==> config.mk <==
export PLATFORM = asap7
export DESIGN_NAME = lsu_uart_tx_flat
export DESIGN_NICKNAME = d
export VERILOG_FILES = /design/src/rtl/lsu_uart_tx_if.sv /design/src/rtl/lsu_uart_tx.sv /design/src/flat_wrapper.sv
export SDC_FILE = /design/constraint.sdc
export NUM_CORES = 1
export LEC_CHECK = 0
export ABC_AREA = 1
export BUFFER_PORTS_ARGS = -buffer_cell BUFx2_ASAP7_75t_R
export CAP_MARGIN = 20
export CORE_AREA = 3 3 17.7 17.9
export CORNER = TC
export DETAILED_ROUTE_END_ITERATION = 10
export DIE_AREA = 0 0 20.7 20.9
export GPL_TIMING_DRIVEN = 0
export PLACE_DENSITY = 0.88
export SETUP_SLACK_MARGIN = 10.0
export SLEW_MARGIN = 0
export SYNTH_ARGS = -nofsm -noshare
export SYNTH_HDL_FRONTEND = slang
export SYNTH_SLANG_ARGS = --single-unit
export TNS_END_PERCENT = 10
==> constraint.sdc <==
# times in ps, capacitances in fF
create_clock -name clk -period 920 [get_ports clk]
set_input_delay 0 -clock clk [delete_from_list [all_inputs] [get_ports clk]]
set_output_delay 0 -clock clk [all_outputs]
set_load 1 [all_outputs]
==> src/rtl/lsu_uart_tx_if.sv <==
// ============================================================================
// Module   : lsu_uart_tx_if
// Purpose  : LSU data-memory bus bundle between the core and the UART window.
// Revision : 1.0
// ============================================================================
`default_nettype none

interface lsu_uart_tx_if;
  logic        cs;
  logic        wr;
  logic [3:0]  mask;
  logic [31:0] addr;
  logic [31:0] data_wr;
  logic [31:0] data_rd;

  modport master (output cs, wr, mask, addr, data_wr, input data_rd);
  modport slave  (input cs, wr, mask, addr, data_wr, output data_rd);
endinterface

`default_nettype wire

==> src/rtl/lsu_uart_tx.sv <==
// ============================================================================
// Module   : lsu_uart_tx
// Purpose  : Memory-mapped 8N1 UART transmitter with TX FIFO on the LSU bus.
// Revision : 1.0
// ============================================================================
`default_nettype none

module lsu_uart_tx #(
  parameter logic [31:0] BASE_ADDR   = 32'h8000_0000,
  parameter int          FIFO_DEPTH  = 8,
  parameter logic [15:0] DEFAULT_DIV = 16'd16
) (
  input  wire logic        clk,
  input  wire logic        rst,
  lsu_uart_tx_if.slave     bus,
  output logic             tx,
  output logic             irq
);

  localparam int             c_aw       = $clog2(FIFO_DEPTH);
  localparam logic [c_aw:0]  c_full_cnt = (c_aw+1)'(FIFO_DEPTH);

  localparam logic [1:0] c_st_idle  = 2'd0;
  localparam logic [1:0] c_st_start = 2'd1;
  localparam logic [1:0] c_st_data  = 2'd2;
  localparam logic [1:0] c_st_stop  = 2'd3;

  logic [7:0]      r_mem [FIFO_DEPTH];
  logic [c_aw-1:0] r_wr_ptr, r_rd_ptr;
  logic [c_aw:0]   r_count;
  logic            r_ovf;
  logic [15:0]     r_div;
  logic            r_enable, r_irq_en;
  logic [1:0]      r_state;
  logic [7:0]      r_shift;
  logic [2:0]      r_bitcnt;
  logic [15:0]     r_baudcnt;
  logic [15:0]     r_bit_div;
  logic            r_tx, r_irq;

  logic        w_hit, w_wr, w_rd;
  logic [1:0]  w_sel;
  logic        w_full, w_empty, w_busy;
  logic        w_push_req, w_push, w_pop, w_ovf_set, w_can_pop;
  logic [15:0] w_div_eff;
  logic        w_bit_end;
  logic [31:0] w_count32;
  logic [3:0]  w_cnt_sat;
  logic        w_unused;

  assign w_hit   = bus.cs & (bus.addr[31:4] == BASE_ADDR[31:4]);
  assign w_wr    = w_hit & bus.wr;
  assign w_rd    = w_hit & ~bus.wr;
  assign w_sel   = bus.addr[3:2];
  assign w_full  = (r_count == c_full_cnt);
  assign w_empty = (r_count == '0);
  assign w_busy  = (r_state != c_st_idle);

  assign w_div_eff = (r_div == 16'd0) ? 16'd1 : r_div;
  assign w_bit_end = (r_baudcnt == r_bit_div - 16'd1);
  assign w_can_pop = r_enable & ~w_empty;
  assign w_pop     = w_can_pop & ((r_state == c_st_idle) |
                                  ((r_state == c_st_stop) & w_bit_end));

  // A pop in the same cycle frees a slot, so a push into a full FIFO still lands.
  assign w_push_req = w_wr & (w_sel == 2'd0) & bus.mask[0];
  assign w_push     = w_push_req & (~w_full | w_pop);
  assign w_ovf_set  = w_push_req & w_full & ~w_pop;

  assign w_count32 = 32'(r_count);
  assign w_cnt_sat = (w_count32 > 32'd15) ? 4'hF : w_count32[3:0];

  assign w_unused = &{1'b0, bus.addr[1:0], bus.mask[3:2], bus.data_wr[31:16]};

  always_comb begin
    bus.data_rd = 32'd0;
    if (w_rd) begin
      case (w_sel)
        2'd1:    bus.data_rd = {24'd0, w_cnt_sat, r_ovf, w_busy, w_empty, w_full};
        2'd2:    bus.data_rd = {16'd0, r_div};
        2'd3:    bus.data_rd = {30'd0, r_irq_en, r_enable};
        default: bus.data_rd = 32'd0;
      endcase
    end
  end

  always_ff @(posedge clk) begin
    if (w_push) r_mem[r_wr_ptr] <= bus.data_wr[7:0];
  end

  always_ff @(posedge clk or negedge rst) begin
    if (!rst) begin
      r_wr_ptr <= '0;
      r_rd_ptr <= '0;
      r_count  <= '0;
      r_ovf    <= 1'b0;
      r_div    <= DEFAULT_DIV;
      r_enable <= 1'b1;
      r_irq_en <= 1'b0;
    end else begin
      if (w_push) r_wr_ptr <= r_wr_ptr + c_aw'(1);
      if (w_pop)  r_rd_ptr <= r_rd_ptr + c_aw'(1);
      if (w_push & ~w_pop)      r_count <= r_count + (c_aw+1)'(1);
      else if (w_pop & ~w_push) r_count <= r_count - (c_aw+1)'(1);

      if (w_ovf_set)
        r_ovf <= 1'b1;
      else if (w_wr && w_sel == 2'd1 && bus.mask[0] && bus.data_wr[3])
        r_ovf <= 1'b0;

      if (w_wr && w_sel == 2'd2) begin
        if (bus.mask[0]) r_div[7:0]  <= bus.data_wr[7:0];
        if (bus.mask[1]) r_div[15:8] <= bus.data_wr[15:8];
      end
      if (w_wr && w_sel == 2'd3 && bus.mask[0]) begin
        r_enable <= bus.data_wr[0];
        r_irq_en <= bus.data_wr[1];
      end
    end
  end

  // Bit period is re-sampled at every bit boundary so BAUDDIV writes apply to the next bit.
  always_ff @(posedge clk or negedge rst) begin
    if (!rst) begin
      r_state   <= c_st_idle;
      r_shift   <= 8'd0;
      r_bitcnt  <= 3'd0;
      r_baudcnt <= 16'd0;
      r_bit_div <= DEFAULT_DIV;
      r_tx      <= 1'b1;
      r_irq     <= 1'b0;
    end else begin
      r_irq <= r_irq_en & w_empty & (r_state == c_st_idle);
      case (r_state)
        c_st_idle: begin
          if (w_can_pop) begin
            r_shift   <= r_mem[r_rd_ptr];
            r_bitcnt  <= 3'd0;
            r_baudcnt <= 16'd0;
            r_bit_div <= w_div_eff;
            r_tx      <= 1'b0;
            r_state   <= c_st_start;
          end
        end
        c_st_start: begin
          if (w_bit_end) begin
            r_baudcnt <= 16'd0;
            r_bit_div <= w_div_eff;
            r_tx      <= r_shift[0];
            r_state   <= c_st_data;
          end else begin
            r_baudcnt <= r_baudcnt + 16'd1;
          end
        end
        c_st_data: begin
          if (w_bit_end) begin
            r_baudcnt <= 16'd0;
            r_bit_div <= w_div_eff;
            if (r_bitcnt == 3'd7) begin
              r_tx    <= 1'b1;
              r_state <= c_st_stop;
            end else begin
              r_shift  <= {1'b0, r_shift[7:1]};
              r_tx     <= r_shift[1];
              r_bitcnt <= r_bitcnt + 3'd1;
            end
          end else begin
            r_baudcnt <= r_baudcnt + 16'd1;
          end
        end
        c_st_stop: begin
          if (w_bit_end) begin
            r_baudcnt <= 16'd0;
            r_bit_div <= w_div_eff;
            if (w_can_pop) begin
              r_shift  <= r_mem[r_rd_ptr];
              r_bitcnt <= 3'd0;
              r_tx     <= 1'b0;
              r_state  <= c_st_start;
            end else begin
              r_state <= c_st_idle;
            end
          end else begin
            r_baudcnt <= r_baudcnt + 16'd1;
          end
        end
        default: r_state <= c_st_idle;
      endcase
    end
  end

  assign tx  = r_tx;
  assign irq = r_irq;

endmodule

`default_nettype wire

==> src/flat_wrapper.sv <==
// flat-port wrapper written by rule: the top's interface ports become plain ports
module lsu_uart_tx_flat 
#(
  parameter logic [31:0] BASE_ADDR   = 32'h8000_0000,
  parameter int          FIFO_DEPTH  = 8,
  parameter logic [15:0] DEFAULT_DIV = 16'd16
)
  (clk, rst, tx, irq, bus_cs, bus_wr, bus_mask, bus_addr, bus_data_wr, bus_data_rd);
  lsu_uart_tx_if bus_i ();
  input  wire logic clk;
  input  wire logic rst;
  output logic tx;
  output logic irq;
  input wire logic [$bits(bus_i.cs)-1:0] bus_cs;
  input wire logic [$bits(bus_i.wr)-1:0] bus_wr;
  input wire logic [$bits(bus_i.mask)-1:0] bus_mask;
  input wire logic [$bits(bus_i.addr)-1:0] bus_addr;
  input wire logic [$bits(bus_i.data_wr)-1:0] bus_data_wr;
  output wire logic [$bits(bus_i.data_rd)-1:0] bus_data_rd;
  assign bus_i.cs = bus_cs;
  assign bus_i.wr = bus_wr;
  assign bus_i.mask = bus_mask;
  assign bus_i.addr = bus_addr;
  assign bus_i.data_wr = bus_data_wr;
  assign bus_data_rd = bus_i.data_rd;
  lsu_uart_tx #(.BASE_ADDR(BASE_ADDR), .FIFO_DEPTH(FIFO_DEPTH), .DEFAULT_DIV(DEFAULT_DIV)) u_core (.clk(clk), .rst(rst), .bus(bus_i), .tx(tx), .irq(irq));
endmodule
==> metrics.md, run 1 <==
| Metric | Value |
|---|---|
| Synth warnings | 1 |
| DRC violations left | 0 |
| Site Rows | between 50 and 60 |
| WL/cell | between 2 and 2.5 um |
| Sequential fraction of the synthesis area | 0.3472 |
| Post-detail-place hpwl | approximately 2300 um |
| Layout cell share with drive strength beyond 1 | 0.2509 |
| Port bufs | 61 |
| Setup tns final | 0 ps |
| Worst Setup End Kind | register |
| Layout area overhead | 18.62% |
| Final hold vios | 0 |
| CP most frequent cell | NAND2x1 |
| Post-CTS sizing | 0 |
| Initial Util | 0.6408 |
| Die Width | roughly 21 um |
| FF/Latch Area | 47.47 um2 |
| Fin crit share | 0.5688 |
| Final #Nets | about 1400 |
| Total CTS buffers | 17 |
| Worst setup path class | reg -> reg |
| Seq cells post-synth | between 100 and 150 |
| GRT Overall Usage | 0.08944 |
| Predominant post-synthesis flop cell | DFFASRHQNx1 |
| R2R setup slack | 397 ps |
| # fillers | 878 |
| 1st-iter DRT viols | 239 |
| RSZ-0062 raised after global routing | no |
| Via/cell ratio | a little over 7 |
| Routed via count | 10370 |
| Critical Path Source Type | register |
| Slew Limit Fails | 0 |
| Critical Path RT | about 1000 ps |
| Relative slew slack | 0.6414 |
| CP Buf/Inv Count | 2 |
| Overflow after GRT | 0 |
| Worst skew pair latency | approximately 90 ps |
| Endpoints failing setup | 0 |
| Top delay family on crit path | simple AND/OR/NAND/NOR gates |
| Core outline area | between 200 and 250 um2 |
| GPL Wtd Cong | about 0.57 |
| # diodes | 0 |
| Pin count of the biggest net entering global routing | 31 |
| Cell count after synthesis | between 1000 and 1500 |
| Slowest CP cell | DFFASRHQNx1 |
| CTS Root Buffer Type | BUFx4 |
| Hold crit path type | in -> async |
| P_leak | between 100 and 150 nW |
| Vias in the first global route | approximately 9700 |
| Final worst slack | slightly below 400 ps |
| TritonCTS clock tree | done |
| Die ar. | between 400 and 500 um2 |
| Total iterations of the first detailed-routing run | 6 |
| Critical Path Max Stage Delay | 81 ps |
| Slew @ Worst Pin | around 110 ps |
| Clock slew at reported path FFs | approximately 17 ps |
| Netlist cell types | 43 |
| CP cell instances | NAND2x1 > NOR2x1 > NAND2x1 > NOR2x2 > NAND2x1 > INVx1 > NOR2x1 > NOR3x1 > NAND2x1 > NOR2x1 > AOI21x1 > AOI21x1 > NAND2x2 > BUFx4f > OAI21x1 > NAND2x1 |
| Post-synth ARST share | 0.5429 |
| Clock buffer depth | 2 |
| First-pass GRT wire length | between 5000 and 6000 um |
| Multi-input combinational cell area | 74.50 um2 |
| Die Y | between 20 and 25 um |
| Crit path max fanout | 10 |
| Fmax | roughly 1900 MHz |
| Max VDD drop | 1.339 mV |
| Period minus WS final | ~520 ps |
| H-tree level count | 4 |
| Syn avg cell area | 0.1265 um2 |
| Worst Path Arrival | approximately 590 ps |
| Outcome | finished, final reports clean |
| Clock skew | between 8 and 9 ps |
| Pwr dens | 2354 mW/mm2 |
| Setup slack at placement | slightly above 400 ps |
| CTS Sinks | between 100 and 150 |
| Maximum capacitance violations | 0 |
| Ports | about 110 |
| Final wirelength | approximately 3300 um |
| Antenna Nets Post-Route | 0 |
| Cell Area, Synth | roughly 140 um2 |
[metrics by stage]
step                instances  area (um2)  hold WS (ps)  power [mW]  utilization
floorplan                1171       140.7        -26.67      0.1817            -
global placement         1340       148.3         24.89      0.1891       0.6949
detailed placement       1342       148.9         17.98      0.1902       0.6979
CTS                      1459       162.2        0.1540      0.3798       0.7601
global route             1459       162.2         1.605      0.3895       0.7601
finish                   1459       162.2         3.010      0.3819       0.7601
[timing repair]
| item | in CTS | in global routing |
|---|---|---|
| hold buffers | 85 | 0 |
| endpoints found under the hold margin | 132 | 0 |
| setup buffers | 0 | 0 |
[where the power goes]
group	switching, mW	internal, mW
Combinational	0.0187	0.0148
Sequential	0.00241	0.155
Clock	0.0920	0.0986
[cells by family after synthesis]
group / share of synthesized area
xor+xnor: 0.03178
other cells: 0.0006398
compound gates: 0.1990
fa+ha+maj: 0.001493
buf+inv: 0.1073
flops: 0.3472
simple gates: 0.3126
[sequential cells by signal, summed over array words and instances, names as in the netlist, 4 cells and up]
register / count
u_core.r_bit_div: 16
u_core.r_count: 4
u_core.r_mem: 64
u_core.r_div: 16
u_core.r_shift: 8
u_core.r_baudcnt: 16
[per-layer routing]
metal	routed length (um)	vias up	GRT usage
M6	2	0	0
M5	212	2	0.03686
M1	-	3871	-
M4	378	154	0.01949
M3	1723	874	0.1990
M7	0	-	0
M2	943	5465	0.1762
[final timing paths]
check,startpoint,endpoint,cells past startpoint
max,u_core.r_bit_div[8],u_core.r_mem[2][6],16
min,rst,u_core.r_baudcnt[9],6
max reg2reg,u_core.r_bit_div[8],u_core.r_mem[2][6],16
min reg2reg,u_core.r_mem[5][6],u_core.r_mem[5][6],3
max in group asynchronous,rst,u_core.r_enable,8
min in group clk,bus_addr[2],u_core.r_ovf,6
[cells in the mapped netlist, types with 9 or more instances]
| cell | n | area, um2 |
|---|---|---|
| DFFHQNx1 | 64 | 18.66 |
| NOR3x1 | 9 | 1.443 |
| AND3x1 | 31 | 2.712 |
| AO21x1 | 94 | 8.223 |
| AOI21x1 | 13 | 1.516 |
| NOR2x1 | 113 | 9.885 |
| NAND3x1 | 68 | 10.91 |
| AND2x2 | 16 | 1.400 |
| INVx1 | 180 | 7.873 |
| OAI21x1 | 93 | 10.85 |
| NOR2x2 | 9 | 1.312 |
| XOR2x2 | 21 | 3.368 |
| NAND2x1 | 127 | 11.11 |
| BUFx2 | 51 | 3.718 |
| DFFASRHQNx1 | 76 | 28.81 |
| OA21x2 | 18 | 1.837 |
[tightest hold or removal path: cells and delay by family]
| family | cells | cell delay [ps] |
|---|---|---|
| buffers and inverters | 6 | 122 |
[cell usage in the layout (no fill, tap or decap), types with 13 or more instances in the layout]
cell         netlist  layout
OA21x2            18      18
NAND2x1          127     127
AND2x2            16      16
XOR2x2            21      21
BUFx10             0      16
AO21x1            94      94
AOI21x1           13      13
TIELOx1            1      16
INVx1            180     180
DFFASRHQNx1       76      76
TIEHIx1            1      76
DFFHQNx1          64      64
OAI21x1           93      93
NOR2x1           113     113
BUFx2             51     197
AND3x1            31      31
NAND3x1           68      68
[final cells by class]
| class | instances | share of cell area |
|---|---|---|
| inverter | 180 | 0.04854 |
| tap | 108 | 0.01942 |
| timing repair buffer | 148 | 0.06958 |
| multi-input combinational | 687 | 0.4594 |
| sequential | 140 | 0.2927 |
| clock inverter | 14 | 0.02023 |
| buffer | 72 | 0.04189 |
| tie | 92 | 0.02481 |
| clock buffer | 18 | 0.02346 |
Power figures use the tool's default switching activity.
==> run 2, diff against run 1 <==
--- a/config.mk
+++ b/config.mk
@@ -8,12 +8,12 @@
 export ABC_AREA = 1
 export BUFFER_PORTS_ARGS = -buffer_cell BUFx2_ASAP7_75t_R
 export CAP_MARGIN = 20
-export CORE_AREA = 3 3 17.7 17.9
+export CORE_AREA = 3 3 19.1 19.3
 export CORNER = TC
 export DETAILED_ROUTE_END_ITERATION = 10
-export DIE_AREA = 0 0 20.7 20.9
+export DIE_AREA = 0 0 22.1 22.3
 export GPL_TIMING_DRIVEN = 0
-export PLACE_DENSITY = 0.88
+export PLACE_DENSITY = 0.78
 export SETUP_SLACK_MARGIN = 10.0
 export SLEW_MARGIN = 0
 export SYNTH_ARGS = -nofsm -noshare
==> constraint.sdc (replaced) <==
# times in ps, capacitances in fF
create_clock -name clk -period 440 [get_ports clk]
set_input_delay 0 -clock clk [delete_from_list [all_inputs] [get_ports clk]]
set_output_delay 0 -clock clk [all_outputs]
set_load 1 [all_outputs]
==> metrics.md, run 2 (synthesis gave the netlist of run 1 again) <==
| Metric | Value |
|---|---|
| Relative slew slack | 0.6066 (-0.03474) |
| M4 routed WL | 322 um (-15%) |
| Setup slack at placement | -59.75 ps (-467.6 ps) |
| Die Width | 22.10 um (+6.8%) |
| RSZ-0062 raised after global routing | yes |
| Final worst slack | -14.79 ps (-411.5 ps) |
| Antenna Nets Post-Route | 0 (unchanged) |
| Multi-input combinational cell area | 75.50 um2 (+1.3%) |
| GRT Overall Usage | 0.07609 (-0.01335) |
| Critical Path Source Type | register |
| Overflow after GRT | 0 (unchanged) |
| Post-layout total power | 0.7742 mW (+100%) |
| Hold crit path type | in -> reg |
| WHS | 0.6800 ps (-2.330 ps) |
| CTS Sinks | 140 (unchanged) |
| Depth of the worst hold-timing path | 8 |
| Max reg flops | 64 (unchanged) |
| Outcome | finished, violations left |
| H-tree level count | 4 (unchanged) |
| GPL Wtd Cong | 0.5791 (+1.1%) |
| Slowest CP cell | DFFASRHQNx1 |
| Fin crit share | 1.034 (+0.4649) |
| WL/cell | 2.072 um (-7.3%) |
| Endpoints failing setup | 75 (+75) |
| Initial Util | 0.5352 (-0.1057) |
| Die ar. | 492.8 um2 (+14%) |
| P_leak | 161.1 nW (+9.6%) |
| 1st-iter DRT viols | 135 (-44%) |
| Layout cell share with drive strength beyond 1 | 0.2834 (+0.03243) |
| R2R depth | 17 (+1) |
| Clock buffer depth | 2 (unchanged) |
| WL M2 | 1058 um (+12%) |
| # fillers | 1233 (+40%) |
| Slew @ Worst Pin | 125.9 ps (+11.12 ps) |
| Fmax | 2199 MHz (+15%) |
| Maximum capacitance violations | 0 (unchanged) |
| Die Y | 22.30 um (+6.7%) |
| Final wirelength | 3133 um (-3.9%) |
| Critical Path RT | 511 ps (-479 ps) |
| Reg with most FFs | u_core.r_mem |
| First-pass GRT wire length | 4911 um (-2.2%) |
| Slew Limit Fails | 0 (unchanged) |
| Site Rows | 59 (+9.3%) |
| Clock slew at reported path FFs | 19 ps (+2 ps) |
| Crit path max fanout | 10 (unchanged) |
| FF/Latch Area | 47.47 um2 (unchanged) |
| Top delay family on crit path | simple AND/OR/NAND/NOR gates |
| Ports | 106 (unchanged) |
| CTS Root Buffer Type | BUFx4 |
| M3 Routed Length | 1631 um (-5.3%) |
| Port bufs | 61 (unchanged) |
| Via/cell ratio | 6.761 (-4.8%) |
| Layout area overhead | 23.06% |
| Core outline area | 255.5 um2 (+20%) |
| Total iterations of the first detailed-routing run | 4 (-2) |
| Max VDD drop | 2.857 mV (+110%) |
| CP Buf/Inv Count | 4 (+2) |
| Critical Path Max Stage Delay | 61 ps (-20 ps) |
| Total CTS buffers | 17 (unchanged) |
| Post-detail-place hpwl | 2248 um (-0.64%) |
| Clock skew | 8.125 ps (-0.8156 ps) |
| Routed via count | 10220 (-1.4%) |
| Worst skew pair latency | 87 ps (about the same) |
| Vias in the first global route | 9575 (-1.6%) |
| DRC violations left | 0 (unchanged) |
| Period minus WS final | 454.8 ps (-68.46 ps) |
| DR top layer | M5 |
| # diodes | 0 (unchanged) |
| CP most frequent cell | BUFx6f |
| Worst Setup End Kind | register |
| Most frequent cells in the layout | BUFx2, INVx1, NAND2x1 |
| Worst setup path class | reg -> reg |
| Worst Path Arrival | 526 ps (-67 ps) |
| Final hold vios | 0 (unchanged) |
| Worst path depth | 17 (+1) |
| Pin count of the biggest net entering global routing | 46 (+48%) |
| TritonCTS clock tree | done |
| Final #Nets | 1454 (+3.0%) |
| CP cell instances | BUFx6f > NAND2x2 > NOR2x2 > BUFx6f > NAND3x2 > XOR2x2 > NOR2x1 > NAND2x1 > NOR2x1 > NAND2x2 > OAI21x1 > OAI21x1 > BUFx6f > NOR2x2 > BUFx12f > NAND3x1 > NAND2x1 |
| Pwr dens | 4601 mW/mm2 (+95%) |
| Most common cell after layout, fill and taps aside | BUFx2 |
| Failing checks | negative setup slack |
## run 2: cell types whose count changed in the layout (fill, tap and decap cells not counted), moves of 4 or more
cell     delta
NAND2x2     +5
NAND3x2     +4
NAND3x1     -4
BUFx2       -5
BUFx6f     +19
NAND2x1     -5
BUFx3      +29
## run 2: per-stage QoR
stage	utilization	cell area, um2	TNS (ps)	std cells
3_3_place_gp	0.5821	148.7	-3990	1350
4_1_cts	0.6497	166.0	-984.4	1495
3_5_place_dp	0.5839	149.2	-4302	1351
6_report	0.6586	168.3	-733.4	1512
5_1_grt	0.6586	168.3	-2108	1512
2_1_floorplan	-	140.8	-157.3	1171
## run 2: report_power, final
part | internal (mW) | total, mW | switching, mW
registers | 0.325 | 0.330 | 0.00500
clock network | 0.184 | 0.375 | 0.191
logic | 0.0306 | 0.0696 | 0.0389
## run 2: repair_timing
| item | CTS | global route |
|---|---|---|
| gates cloned | 3 | 1 |
| resized for setup | 35 | 10 |
| hold buffers | 85 | 0 |
| setup buffers | 24 | 16 |
| endpoints found under the setup margin | 104 | 108 |
| pin swaps | 73 | 24 |
| hold endpoints to repair | 163 | 0 |
## run 2: tightest hold or removal path, delay by kind of cell
family                 cells  cell delay (ps)
AND/OR/NAND/NOR            4               55
AO/OA/AOI/OAI              2               21
buffers and inverters      2               26
## run 2: layout make-up
type,count,area share
Clock buffer,17,0.02002
Multi-Input combinational cell,687,0.4487
Tap cell,118,0.02045
Sequential cell,140,0.2821
Buffer,72,0.04350
Inverter,180,0.04714
Timing Repair Buffer,191,0.09358
Tie cell,92,0.02391
Clock inverter,15,0.02062
## run 2: final timing paths
path	endpoint	from	slack (ps)
setup / recovery	u_core.r_mem[5][7]	u_core.r_bit_div[2]	-15
hold / removal	u_core.r_count[1]	bus_wr	0.7
setup reg to reg	u_core.r_mem[5][7]	u_core.r_bit_div[2]	-15
hold reg to reg	u_core.r_mem[2][7]	u_core.r_mem[2][7]	61
max in group asynchronous	u_core.r_baudcnt[11]	rst	352
min in group asynchronous	u_core.r_baudcnt[6]	rst	9
## run 2: layer usage
layer	vias up	global-route usage
M1	3955	-
M2	5542	0.1624
M3	623	0.1622
M4	102	0.02009
M5	0	0.02214
M6	0	0
M7	-	0
==> run 3, diff against run 2 <==
--- a/config.mk
+++ b/config.mk
@@ -19,4 +19,3 @@
 export SYNTH_ARGS = -nofsm -noshare
 export SYNTH_HDL_FRONTEND = slang
 export SYNTH_SLANG_ARGS = --single-unit
-export TNS_END_PERCENT = 10
==> constraint.sdc (replaced) <==
# times in ps, capacitances in fF
create_clock -name clk -period 440 [get_ports clk]
set_input_delay 0 -clock clk [delete_from_list [all_inputs] [get_ports clk]]
set_output_delay 0 -clock clk [all_outputs]
set_load 2 [all_outputs]
==> metrics.md, run 3 (synthesis gave the netlist of run 1 again) <==
| Metric | Value |
|---|---|
| Outcome | finished, violations left |
| Failing checks | negative setup slack |
| Site Rows | 59 (unchanged) |
| Dpl cell area | 152.2 um2 (+2.0%) |
| Port bufs | 61 (unchanged) |
| Total iterations of the first detailed-routing run | 4 (unchanged) |
| Post-detail-place hpwl | 2281 um (+1.5%) |
| Most common cell after layout, fill and taps aside | BUFx2 |
| Initial Util | 0.5352 (unchanged) |
| Final #Nets | 1460 (+0.41%) |
| Crit path max fanout | 6 (-4) |
| Relative slew slack | 0.6570 (+0.05034) |
| M3 usage | 0.1647 (+0.002532) |
| Setup tns final | -255.5 ps (+477.9 ps) |
| Most Crowded Layer GR | M2 |
| Clock skew | 8.634 ps (+0.5088 ps) |
| Pwr dens | 4573 mW/mm2 (-0.62%) |
| Slew @ Worst Pin | 109.8 ps (-16.11 ps) |
| Layout cell share with drive strength beyond 1 | 0.3171 (+0.03379) |
| Ports | 106 (unchanged) |
| Total CTS buffers | 17 (unchanged) |
| Max VDD drop | 2.742 mV (-4.0%) |
| Endpoints failing setup | 55 (-27%) |
| # diodes | 0 (unchanged) |
| TritonCTS clock tree | done |
| P_leak | 173.0 nW (+7.4%) |
| Hold crit path type | in -> async |
| Vias in the first global route | 9435 (-1.5%) |
| Via/cell ratio | 6.817 (+0.83%) |
| Layout area overhead | 28.08% |
| Final wirelength | 3282 um (+4.8%) |
| Reg with most FFs | u_core.r_mem |
| Worst skew pair latency | 89 ps (+2 ps) |
| Worst setup path class | reg -> reg |
| Clock buffer depth | 2 (unchanged) |
| Final hold vios | 0 (unchanged) |
| Critical Path RT | 511 ps (about the same) |
| Slew Limit Fails | 0 (unchanged) |
| Die Y | 22.30 um (unchanged) |
| CTS Root Buffer Type | BUFx4 |
| Clock slew at reported path FFs | 18 ps (-2 ps) |
| WHS | 2.832 ps (+2.152 ps) |
| GPL Wtd Cong | 0.5737 (-0.93%) |
| First-pass GRT wire length | 4943 um (+0.65%) |
| Maximum capacitance violations | 0 (unchanged) |
| Routed via count | 10350 (+1.2%) |
| Core outline area | 255.5 um2 (unchanged) |
| M4 GRT Util | 0.02608 (+0.005989) |
| Die ar. | 492.8 um2 (unchanged) |
| 1st-iter DRT viols | 204 (+51%) |
| Worst Setup End Kind | register |
| WL/cell | 2.162 um (+4.3%) |
| RSZ-0062 raised after global routing | yes |
| Cell area after layout | 175.1 um2 (+4.1%) |
| Critical Path Source Type | register |
| Fmax | 2228 MHz (+1.3%) |
| GRT Overall Usage | 0.07722 (+0.001134) |
| M2 global-route usage | 0.1649 (+0.002469) |
| Fin crit share | 1.020 (-0.01371) |
| Most frequent cells in the layout | BUFx2, INVx1, NAND2x1 |
| Antenna Nets Post-Route | 0 (unchanged) |
| Die Width | 22.10 um (unchanged) |
| CTS Sinks | 140 (unchanged) |
| Final worst slack | -8.759 ps (+6.034 ps) |
| Max reg flops | 64 (unchanged) |
| Period minus WS final | 448.8 ps (-6.034 ps) |
| H-tree level count | 4 (unchanged) |
| Pin count of the biggest net entering global routing | 32 (-30%) |
| Setup slack at placement | -56.43 ps (+3.319 ps) |
| Worst Path Arrival | 519 ps (-7 ps) |
| Overflow after GRT | 0 (unchanged) |
| DRC violations left | 0 (unchanged) |
| Util after Layout | 0.6854 (+0.02682) |
==> run 3: changes by cell type in the layout (fill, tap and decap cells not counted), moves of 3 or more <==
cell     before  now
BUFx3        35   38
NOR2x2       11   25
BUFx6f       22   33
NAND3x1      64   35
NAND3x2       5   34
NOR2x1      111   98
BUFx2       192  179
BUFx12f       6    9
==> run 3: cell type report <==
cell class                 instances  area [um2]
inverter                         180       7.946
sequential                       140       47.47
fill                            1114       80.37
multi-input combinational        688       80.20
timing repair buffer             197       17.67
tie                               92       4.024
clock buffer                      18       3.805
tap                              118       3.441
clock inverter                    14       3.237
buffer                            71       7.319
==> run 3: worst max-delay path, cell delays in order (launching register included) <==
cell	delay (ps)
DFFASRHQNx1	60
BUFx6f	25
NAND2x2	15
NOR2x2	17
BUFx6f	24
NAND2x2	20
NOR2x1	19
INVx1	14
NAND2x1	11
NAND2x1	16
NOR3x1	16
NAND2x1	18
NOR2x1	18
AOI21x1	25
AOI21x1	25
BUFx6f	25
NAND2x2	22
BUFx6f	29
OAI21x1	11
NAND2x1	13
==> run 3: layer usage <==
| metal | vias to the layer above | wire, um |
|---|---|---|
| M3 | 662 | 1748 |
| M1 | 3942 | - |
| M5 | 0 | 98 |
| M2 | 5632 | 1058 |
| M6 | 0 | 0 |
| M4 | 112 | 377 |
| M7 | - | 0 |
==> run 3: repair_timing <==
| item | CTS | global route |
|---|---|---|
| endpoints found under the setup margin | 104 | 105 |
| pin swaps | 46 | 40 |
| gates cloned | 8 | 5 |
| hold buffers | 70 | 1 |
| resized for setup | 38 | 55 |
| endpoints found under the hold margin | 130 | 1 |
| setup buffers | 41 | 11 |
==> run 3: power by group <==
group / switching, mW / internal (mW) / total [mW]
clock network: 0.193 / 0.206 / 0.399
registers: 0.00517 / 0.325 / 0.330
logic: 0.0421 / 0.0293 / 0.0715
total: 0.240 / 0.560 / 0.801
==> run 3: per-stage QoR <==
stage | instances | power (mW)
after floorplan | 1171 | 0.3821
after global routing | 1518 | 0.8166
final | 1518 | 0.8007
after CTS | 1503 | 0.7992
after global placement | 1350 | 0.3979
after detailed placement | 1352 | 0.4003
==> run 3: final timing paths <==
path | start | to | slack [ps] | depth (start not counted)
worst max-delay path | u_core.r_bit_div[0] | u_core.r_mem[2][4] | -9 | 19
worst max register to register | u_core.r_bit_div[0] | u_core.r_mem[2][4] | -9 | 19
worst min-delay path | rst | u_core.r_baudcnt[9] | 3 | 6
min in group clk | bus_data_wr[12] | u_core.r_div[12] | 3 | 6
max in group asynchronous | rst | u_core.r_enable | 296 | 8
worst min register to register | u_core.r_mem[2][7] | u_core.r_mem[2][7] | 61 | 3
